## src/rtl/syn_fifo_ext.sv

```systemverilog
// Single-clock FIFO with registered-read or first-word-fall-through output, occupancy
// flags derived from a registered count, and sticky-free overflow/underflow pulses.
module syn_fifo_ext #(
  parameter int unsigned DATA_WIDTH    = 8,
  parameter int unsigned ADDR_WIDTH    = 4,
  parameter int unsigned FIFO_DEPTH    = 16,
  parameter int unsigned FWFT          = 0,
  parameter int unsigned AFULL_THRESH  = 14,
  parameter int unsigned AEMPTY_THRESH = 2
) (
  input  logic                  clk,
  input  logic                  rst,
  input  logic                  flush,
  input  logic                  w_en,
  input  logic [DATA_WIDTH-1:0] w_data,
  input  logic                  r_en,
  output logic [DATA_WIDTH-1:0] r_data,
  output logic                  r_valid,
  output logic                  is_empty,
  output logic                  is_full,
  output logic                  almost_empty,
  output logic                  almost_full,
  output logic [ADDR_WIDTH:0]   data_avail,
  output logic [ADDR_WIDTH:0]   room_avail,
  output logic                  overflow,
  output logic                  underflow
);

  localparam int unsigned CntW = ADDR_WIDTH + 1;
  localparam logic [ADDR_WIDTH:0] DepthCnt  = CntW'(FIFO_DEPTH);
  localparam logic [ADDR_WIDTH:0] AfullCnt  = CntW'(AFULL_THRESH);
  localparam logic [ADDR_WIDTH:0] AemptyCnt = CntW'(AEMPTY_THRESH);
  localparam logic [ADDR_WIDTH:0] One       = CntW'(1);

  logic [DATA_WIDTH-1:0] mem [FIFO_DEPTH];

  logic [ADDR_WIDTH:0] w_ptr_q, w_ptr_d;
  logic [ADDR_WIDTH:0] r_ptr_q, r_ptr_d;
  logic [ADDR_WIDTH:0] count_q, count_d;
  logic                overflow_q, overflow_d;
  logic                underflow_q, underflow_d;

  logic rd_acc;
  logic wr_ok;
  logic wr_acc;

  assign is_empty     = (count_q == '0);
  assign is_full      = (count_q == DepthCnt);
  assign almost_full  = (count_q >= AfullCnt);
  assign almost_empty = (count_q <= AemptyCnt);
  assign data_avail   = count_q;
  assign room_avail   = DepthCnt - count_q;
  assign overflow     = overflow_q;
  assign underflow    = underflow_q;

  // A read frees a slot in the same cycle, so a full FIFO can still take a write.
  assign rd_acc = r_en && !is_empty && !flush;
  assign wr_ok  = w_en && (!is_full || (r_en && !is_empty));
  assign wr_acc = wr_ok && !flush;

  always_comb begin
    w_ptr_d     = w_ptr_q;
    r_ptr_d     = r_ptr_q;
    count_d     = count_q;
    overflow_d  = 1'b0;
    underflow_d = 1'b0;
    if (flush) begin
      w_ptr_d = '0;
      r_ptr_d = '0;
      count_d = '0;
    end else begin
      overflow_d  = w_en && !wr_ok;
      underflow_d = r_en && is_empty;
      if (wr_acc) w_ptr_d = w_ptr_q + One;
      if (rd_acc) r_ptr_d = r_ptr_q + One;
      unique case ({wr_acc, rd_acc})
        2'b10:   count_d = count_q + One;
        2'b01:   count_d = count_q - One;
        default: count_d = count_q;
      endcase
    end
  end

  always_ff @(posedge clk) begin
    if (rst) begin
      w_ptr_q     <= '0;
      r_ptr_q     <= '0;
      count_q     <= '0;
      overflow_q  <= 1'b0;
      underflow_q <= 1'b0;
    end else begin
      w_ptr_q     <= w_ptr_d;
      r_ptr_q     <= r_ptr_d;
      count_q     <= count_d;
      overflow_q  <= overflow_d;
      underflow_q <= underflow_d;
    end
  end

  always_ff @(posedge clk) begin
    if (!rst && wr_acc) mem[w_ptr_q[ADDR_WIDTH-1:0]] <= w_data;
  end

  if (FWFT == 0) begin : g_reg_read
    logic [DATA_WIDTH-1:0] r_data_q, r_data_d;
    logic                  r_valid_q, r_valid_d;

    always_comb begin
      r_data_d  = r_data_q;
      r_valid_d = rd_acc;
      if (rd_acc) r_data_d = mem[r_ptr_q[ADDR_WIDTH-1:0]];
    end

    always_ff @(posedge clk) begin
      if (rst) begin
        r_data_q  <= '0;
        r_valid_q <= 1'b0;
      end else begin
        r_data_q  <= r_data_d;
        r_valid_q <= r_valid_d;
      end
    end

    assign r_data  = r_data_q;
    assign r_valid = r_valid_q;
  end else begin : g_fwft
    // Head word is shown combinationally; zero while empty keeps the reset value defined.
    assign r_data  = is_empty ? '0 : mem[r_ptr_q[ADDR_WIDTH-1:0]];
    assign r_valid = !is_empty;
  end

endmodule

```

## config.mk

```make
export PLATFORM = ihp-sg13g2
export DESIGN_NAME = syn_fifo_ext
export DESIGN_NICKNAME = d
export VERILOG_FILES = /design/src/rtl/syn_fifo_ext.sv
export SDC_FILE = /design/constraint.sdc
export NUM_CORES = 1
export LEC_CHECK = 0
export BUFFER_PORTS_ARGS = -buffer_cell sg13g2_buf_2
export CORE_ASPECT_RATIO = 0.5
export CORE_MARGIN = 20
export CORE_UTILIZATION = 25
export DETAILED_ROUTE_END_ITERATION = 6
export PLACE_DENSITY = 0.42
export RECOVER_POWER = 50
export SETUP_SLACK_MARGIN = 0.4
export SLEW_MARGIN = 20
export SYNTH_ARGS = -nofsm -noshare
export SYNTH_HDL_FRONTEND = slang
export SYNTH_SLANG_ARGS = --single-unit
```

## constraint.sdc

```tcl
create_clock -name clk -period 1.8 [get_ports clk]
set_input_delay 0.36 -clock clk [delete_from_list [all_inputs] [get_ports clk]]
set_output_delay 0.36 -clock clk [all_outputs]
set_load 0.05 [all_outputs]
```

; Word level (Yosys, flattened, before mapping)
; Memory sizes are Yosys's and may differ from the RTL's. A register that Yosys moved wholly into a read port is not among the register bits.
; Cells that the tools add are included.
[word_totals]
memories = 1
ramBits = 128
ff_bits = 18
wordCells = 36
[classes]
add_sub_neg = 5
order_cmp = 2
n_mux = 3
reduce_logical = 16
eq_ne = 3
[mem_list]
columns = memory, words, width, rd, rd_clocked_by_memory_dff, wr, line_no
row1 = mem, 16, 8, 1, 1, 1, 35  ; logic [DATA_WIDTH-1:0] mem [FIFO_DEPTH];
[op_table]
columns = operator, count
row1 = "5-bit by 1-bit adder with 5-bit output, second input constant", 3
row2 = 5-bit one-hot mux with 2 select lines, 1
row3 = 1-bit logical AND, 7
row4 = "5-bit == test, second input constant", 1
row5 = "5-bit by 4-bit greater-or-equal comparator with 1-bit output, second input constant", 1
row6 = "5-bit by 2-bit less-or-equal comparator with 1-bit output, second input constant", 1
row7 = 1-bit zero test, 5
row8 = 5-bit zero test, 1
row9 = "5-bit by 1-bit subtractor with 5-bit output, second input constant", 1
row10 = "5-bit subtractor, first input constant", 1
row11 = "2-bit by 1-bit == test with 1-bit output, second input constant", 1
row12 = "2-bit == test, second input constant", 1
row13 = 1-bit 2-to-1 mux, 2
row14 = 2-bit nonzero test, 1
row15 = 2-bit OR reduction, 1
row16 = 1-bit logical OR, 1

; Depth between registers and ports, before layout
; Gate-level depths: netlist of the first run.
[depth]
word_depth = 9
ltp_mapped = 8
mapped_depth_nobuf = 5

; Least setup slack after synthesis of the first run
; OpenSTA, ideal clock, no wires.
[synth_timing]
path_kind = register to output
startpoint = register count_q[1], in the netlist data_avail[1]
endpoint = output room_avail[4]
arrival_time_ns = 1.081
n_path_buf = 1
slack_ns = 0.359
stages_incl_launch_ff = 4
required_ns = 1.440
cell_sequence = dfrbpq_1 -> buf_8 -> nor4_2 -> xnor2_1
[synth_via]
elab_chain_len = 1
[synth_rtl]
columns = element, line_no
row1 = start: declaration, 39  ; logic [ADDR_WIDTH:0] count_q, count_d;
row2 = start signal: assignment, 94  ; count_q <= count_d;
row3 = 5-bit subtractor, 52  ; assign room_avail = DepthCnt - count_q;
row4 = end: declaration, 24  ; output logic [ADDR_WIDTH:0] room_avail,
; Every way passes these cells.

; Final worst setup path of the first run
[layout_timing]
startpoint = register count_q[2], in the netlist data_avail[2]
endpoint = memory mem[3][5]
[layout_via]
elab_chain_len = 9
[layout_rtl]
columns = element, line_no
row1 = 5-bit zero test, 47  ; assign is_empty = (count_q == '0);
row2 = 1-bit zero test, 58  ; assign wr_ok = w_en && (!is_full || (r_en && !is_empty));
row3 = 1-bit logical AND, 58
row4 = 1-bit logical OR (*), 58
row5 = 1-bit logical AND (*), 58
row6 = 1-bit logical AND (*), 59  ; assign wr_acc = wr_ok && !flush;
row7 = 1-bit logical AND (*), 101  ; if (!rst && wr_acc) mem[w_ptr_q[ADDR_WIDTH-1:0]] <= w_data;
row8 = 1-bit 2-to-1 mux (*), 101
row9 = 1-bit 2-to-1 mux (implied by the code) (*), 101
row10 = end: declaration, 35
; Mark *: on every way between the ends. The rest lies on a longest branch, timed or not.

==> reports/metrics.yaml, run 1 <==
timing:
  min_period_over_period: 0.8396
  tns_ns: 0
  finalMaxSlewViolations: 0
  slew_headroom: 0.8305
  finalHoldViolCount: 0
  fin_skew_ns: 0.004395
  setup_viol: 0
  period_needed_ns: 1.511
  drv_fanout: 1
  clock.fmax_ghz: 0.6617
  setup_slack_ns: 0.2887
  worst_pin_slew_ns: 0.4249
  rsz0062_at_grt: "yes"
power:
  p_switching_mw: 1.676
  p_clk_frac: 0.508
  internal-power_mw: 8.901
  p_leak_nw: 2273
  power_mw: 10.58
  p_comb_frac: 0.042
  p_seq_frac: 0.451
  ir_drop_mv: 9.937
  swShare: 0.1584
  power_density_mw_per_mm2: 612.7
global_routing:
  antenna_found_initial: 0
  use_metal3: 0.08694
  grt.busiest_layer: "Metal2"
  use_metal4: 0
  metal2_usage: 0.1002
  grt_pass1_wl_um: 38740
  grt_pass1_vias: 5128
  grt_start_max_net_pins: 17
  grt_use_total: 0.04658
  grt_overflow_total: 0
worst_setup_path:
  cp.arrival_ns: 1.68
  crit_top_cell: "buf_1"
  cp_top_family: "simple AND/OR/NAND/NOR gates"
  crit_chain: "buf_1, nor3_1, nand3_1, nand4_1, buf_1, nor2b_1, buf_1, mux2_1"
  start_kind: "register"
  reg2reg_to: "mem[3][5]$_DFFE_PP_"
  cpMaxStageDelayCell: "nor3_1"
  critPathBufInv: 3
  critical_path.max_fanout: 6
  reg2reg_slack_ns: 0.29
  path_class: "register to register"
  crit_required_ns: 1.97
  rr_worst_depth: 8
  end_kind: "register"
  crit_path_max_incr_delay_ns: 0.24
  r2r-start: "data_avail[2]$_SDFFE_PP0P_"
clock_tree:
  clk_path_buf_depth: 3
  clkTransAtPathRegs_ns: 0.02
  cts_tree: "done"
  ctsHtreeMaxLevel: 5
  worstSkewPairLatency_ns: 0.29
  clockRootBuffer: "buf_16"
  numCtsBuffers: 49
  cts.sinks: 152
  hold_buffers: 0
yosys:
  yosys.area.top_type: "dfrbpq_1"
  yosysTopAreaCellShare: 0.5597
  ys.flop_type: "dfrbpq_1"
  synth-seq-area-share: 0.5597
  synth.distinct_cells: 34
  avgSynthCellArea_um2: 25.39
  yosys_warnings: 1
  syn_area_mm2: 0.01330
  syn_inst: 524
  synthTopCellsByArea: "dfrbpq_1 (56%), mux2_1 (18%), mux4_1 (11%)"
  synth-seq-cells: 152
drt:
  wl_metal4_um: 71
  viasPerCell: 5.606
  num_vias: 4524
  wl_um: 25890
  first_pass_iters: 4
  remaining_drc_errors: 0
  wl_metal2_um: 12820
  avgRoutedWirePerCell_um: 32.08
  dr_wl_metal3_um: 12990
  antenna_left: 0
  first_iter_violations: 139
placement:
  port_buffers: 37
  gp_congestion: 0.4531
  dp_slack_ns: 0.1651
  placedCellCount: 722
  dpl.hpwl_um: 18920
layout:
  fill_cells: 3260
  most-common-layout-cells: "tiehi (152), dfrbpq_1 (149), mux2_1 (129)"
  final_nets: 813
  syn_to_final_growth_pct: 29.77
  fin_cells: 807
  final_common_cell: "tiehi"
  drive_above_1_share: 0.1326
  final_core_util: 0.3337
  diodes: 0
die:
  placementRows: 42
  nWellTaps: 0
  dieArea_mm2: 0.07439
  initial_utilization: 0.2571
  io_pins: 38
  die_y_um: 203.1
  core-area_mm2: 0.05174
  fp.dieW_um: 366.3
hold_path:
  worstHoldEndpoint: "r_data[0]$_SDFFE_PP0P_"
  holdPathStages: 2
  min_from: "rst"
  holdCritPathClass: "primary input to register"
status:
  violations: "max-fanout violations"
  status: "finished with violations"
flow_run:
  maxCapViolations: 0
[synth_stat cells, types with 7 or more instances]
library cell and count:
nand2b_1 11, a21oi_1 16, buf_1 25, inv_1 7, buf_4 17, nand3_1 10
nand2_1 25, dfrbpq_1 152, mux4_1 40, nor2_1 22, buf_2 15, mux2_1 129
[power groups by stage]
stage	Sequential [mW]	Combinational, mW	Clock [mW]
2_1_floorplan	4.80	0.307	0
3_3_place_gp	4.80	0.426	0
3_5_place_dp	4.80	0.423	0
4_1_cts	4.77	0.440	5.43
5_1_grt	4.77	0.489	5.60
6_report	4.77	0.443	5.37
[logic make-up after synthesis]
kind of cell,after synthesis,share of synthesized area
buffers and inverters,67,0.05059
DFF,152,0.5597
muxes,169,0.2905
xor gates and xnor gates,12,0.01309
other,1,0.0005455
AOI/OAI and AO/OA,24,0.01759
and+or+nand+nor,99,0.06805
[state kept, by name, indices dropped and copies added (netlist names)]
register and flops:
r_valid 1, data_avail 5, w_ptr_q 4, underflow 1, overflow 1, r_data 8, r_ptr_q 4, mem 128
[worst max path at each step]
stage | slack (ns) | start | endpoint | depth (start not counted)
after floorplan | 0.38 | data_avail[2]$_SDFFE_PP0P_ | room_avail[4] | 3
after global placement | 0.17 | rst | mem[10][1]$_DFFE_PP_ | 6
after detailed placement | 0.17 | rst | mem[10][1]$_DFFE_PP_ | 6
after CTS | 0.35 | data_avail[0]$_SDFFE_PP0P_ | room_avail[4] | 3
after global routing | 0.16 | data_avail[2]$_SDFFE_PP0P_ | mem[14][5]$_DFFE_PP_ | 8
final | 0.29 | data_avail[2]$_SDFFE_PP0P_ | mem[3][5]$_DFFE_PP_ | 8
[metal layers]
metal   share of wire  vias to the layer above
Metal3           0.50                       20
Metal1              -                     2450
Metal4         0.0027                        0
Metal5              0                        -
Metal2           0.50                     2054
[cell type report]
class,count,area [um2],share of cell area
Clock buffer,50,2230,0.1292
Clock inverter,8,43.55,0.002522
Inverter,7,38.10,0.002207
Multi-Input combinational cell,304,5160,0.2989
Sequential cell,152,7452,0.4316
Tie cell,152,1103,0.06389
Timing Repair Buffer,134,1239,0.07177
[through the flow]
step                cell area [um2]  hold WS, ns
finish                        17270       0.2631
CTS                           17090       0.2388
global placement              14670       0.3003
detailed placement            14670       0.2988
global route                  17270       0.2538
floorplan                     14400       0.2986
[worst register-to-register path: cells and delay by family, from the launching register on]
| family | cells | stage delay [ns] |
|---|---|---|
| simple gates | 4 | 0.64 |
| mux | 1 | 0.17 |
| flops | 1 | 0.20 |
| buf+inv | 3 | 0.39 |
[what timing repair did]
item                                    in CTS  in global routing
endpoints found under the setup margin     142                127
gates resized for setup                     17                 44
setup buffers                               10                 17
pin swaps                                    7                 11
(Power assumes the default switching activity.)
==> inputs of run 2 (changes only) <==
--- a/config.mk
+++ b/config.mk
@@ -10,7 +10,7 @@
 export CORE_MARGIN = 20
 export CORE_UTILIZATION = 25
 export DETAILED_ROUTE_END_ITERATION = 6
-export PLACE_DENSITY = 0.42
+export PLACE_DENSITY = 0.43
 export RECOVER_POWER = 50
 export SETUP_SLACK_MARGIN = 0.4
 export SLEW_MARGIN = 20
==> constraint.sdc (replaced) <==
create_clock -name clk -period 1.3 [get_ports clk]
set_input_delay 0.26 -clock clk [delete_from_list [all_inputs] [get_ports clk]]
set_output_delay 0.26 -clock clk [all_outputs]
set_load 0.05 [all_outputs]
==> run 2 against run 1 <==
  * The flow finishes with violations (max-fanout violations, negative setup slack)
  * Largest power group unchanged
  * Clock skew is 0.0015 ns higher
  * Clock-buffer cell count stayed put
  * Worst setup slack lost 0.37 ns
  * Die area did not move
  * Final cell count up 6.2%
  * Hold slack got worse by 0.075 ns
  * Register-to-register slack worse by 0.37 ns
  * Combinational power rose by 60%
  * Global-route usage increased by 0.29 points
==> reports/metrics.yaml, run 2 (synthesized netlist as in run 1, its figures left out) <==
power:
  ir_drop_mv: 9.972  # +0.35%
  power_mw: 14.77  # +40%
  p_leak_nw: 2219  # -2.4%
  power_density_mw_per_mm2: 777.5  # +27%
status:
  status: "finished with violations"
  violations: "max-fanout violations, negative setup slack"
hold_path:
  holdCritPathClass: "primary input to register"
  min_from: "w_data[2]"
  worstHoldEndpoint: "mem[1][2]$_DFFE_PP_"
  holdPathStages: 2  # unchanged
timing:
  period_needed_ns: 1.377  # -0.1340 ns
  finalHoldViolCount: 0  # unchanged
  fin_skew_ns: 0.005849  # +0.001454 ns
  min_period_over_period: 1.059  # +0.2198
  worst_pin_slew_ns: 0.3450  # -0.07992 ns
  tns_ns: -0.4108  # -0.4108 ns
  slew_headroom: 0.8624  # +0.03187
  drv_fanout: 1  # unchanged
  rsz0062_at_grt: "yes"
  clock.fmax_ghz: 0.7261  # +9.7%
  setup_slack_ns: -0.07726  # -0.3660 ns
  finalMaxSlewViolations: 0  # unchanged
  setup_viol: 8  # +8
worst_setup_path:
  crit_chain: "buf_8, nor4_2, buf_2, buf_1, buf_1, buf_2, buf_8, a22oi_1, nand4_1, buf_4, or3_1, a21oi_1"
  cp.arrival_ns: 1.54  # -0.14 ns
  path_class: "register to register"
  r2r-start: "data_avail[2]$_SDFFE_PP0P_"
  start_kind: "register"
  reg2reg_slack_ns: -0.08  # -0.37 ns
  reg2reg_to: "data_avail[3]$_SDFFE_PP0P_"
  crit_required_ns: 1.46  # -0.51 ns
  critical_path.max_fanout: 6  # unchanged
  cpMaxStageDelayCell: "dfrbpq_2"
  rr_worst_depth: 12  # +4
  end_kind: "register"
  crit_path_max_incr_delay_ns: 0.19  # -0.05 ns
global_routing:
  grt_pass1_vias: 5290  # +3.2%
  grt_pass1_wl_um: 40890  # +5.6%
  grt_start_max_net_pins: 17  # unchanged
  antenna_found_initial: 0  # unchanged
  grt_overflow_total: 0  # unchanged
  grt_use_total: 0.04950  # +0.002926
drt:
  viasPerCell: 5.510  # -1.7%
  avgRoutedWirePerCell_um: 32.32  # +0.76%
  remaining_drc_errors: 0  # unchanged
  dr_wl_metal3_um: 14300  # +10%
  wl_metal2_um: 13240  # +3.3%
  first_iter_violations: 164  # +18%
  num_vias: 4722  # +4.4%
  wl_um: 27700  # +7.0%
  first_pass_iters: 4  # unchanged
  wl_metal4_um: 154  # +120%
  antenna_left: 0  # unchanged
clock_tree:
  ctsHtreeMaxLevel: 5  # unchanged
  cts.sinks: 152  # unchanged
  clk_path_buf_depth: 3  # unchanged
  clkTransAtPathRegs_ns: 0.02  # about the same
  numCtsBuffers: 49  # unchanged
  worstSkewPairLatency_ns: 0.29  # about the same
  clockRootBuffer: "buf_16"
  hold_buffers: 0  # unchanged
  cts_tree: "done"
layout:
  final_common_cell: "tiehi"
  most-common-layout-cells: "tiehi (152), dfrbpq_1 (144), mux2_1 (129)"
  largest_reg_flops: 128  # unchanged
  drive_above_1_share: 0.2404  # +0.1078
  final_nets: 863  # +6.2%
  seqCellArea_mm2: 0.007461  # +0.12%
  final_core_util: 0.3672  # +0.03349
  diodes: 0  # unchanged
  multiInputGateArea_mm2: 0.005343  # +3.6%
  fill_cells: 3129  # -4.0%
  fin_area_mm2: 0.01900  # +10%
  syn_to_final_growth_pct: 42.79
placement:
  dpl_cell_area_mm2: 0.01521  # +3.7%
  port_buffers: 37  # unchanged
  dpl.hpwl_um: 19800  # +4.7%
  dp_slack_ns: -0.09105  # -0.2562 ns
  gp_congestion: 0.4589  # +1.3%
die:
  initial_utilization: 0.2571  # unchanged
  core-area_mm2: 0.05174  # unchanged
  placementRows: 42  # unchanged
  die_y_um: 203.1  # unchanged
  nWellTaps: 0  # unchanged
  fp.dieW_um: 366.3  # unchanged
  io_pins: 38  # unchanged
  dieArea_mm2: 0.07439  # unchanged
flow_run:
  maxCapViolations: 0  # unchanged
run 2: per-layer routing:
layer	part of all wire	global-route usage	vias up
Metal5	0	0	-
Metal4	0.0056	0	0
Metal3	0.52	0.09545	32
Metal2	0.48	0.1027	2128
Metal1	-	-	2562
run 2: where the power goes:
group	internal (mW)	switching, mW
Clock	5.48	1.98
Combinational	0.381	0.328
Sequential	6.55	0.0538
Total	12.4	2.36
run 2: per-stage QoR:
stage / hold slack [ns] / cells
5_1_grt: 0.1636 / 857
2_1_floorplan: 0.2985 / 675
3_3_place_gp: 0.2888 / 743
6_report: 0.1881 / 857
4_1_cts: 0.1646 / 840
3_5_place_dp: 0.2941 / 743
run 2: area by class of cell:
type	instances	area share
Clock inverter	8	0.002292
Tie cell	152	0.05807
Inverter	7	0.002388
Clock buffer	50	0.1174
Multi-Input combinational cell	304	0.2813
Sequential cell	152	0.3927
Timing Repair Buffer	184	0.1459
run 2: repair_timing:
item | 4_1_cts | 5_1_grt
setup buffers | 39 | 17
setup endpoints to repair | 175 | 175
gates resized for setup | 130 | 38
pin swaps | 21 | 14
run 2: critical path, delay by kind of cell (launching register included):
kind            cells  cell delay [ns]
buf+inv             7             0.59
simple gates        3             0.32
flops               1             0.19
compound gates      2             0.16
run 2: how the worst max path moves through the flow:
stage	startpoint	endpoint	cells past startpoint
finish	data_avail[2]$_SDFFE_PP0P_	data_avail[3]$_SDFFE_PP0P_	12
detailed placement	rst	mem[11][2]$_DFFE_PP_	7
global route	data_avail[1]$_SDFFE_PP0P_	room_avail[4]	6
global placement	rst	mem[15][1]$_DFFE_PP_	7
floorplan	data_avail[3]$_SDFFE_PP0P_	room_avail[4]	3
CTS	data_avail[2]$_SDFFE_PP0P_	is_full	6
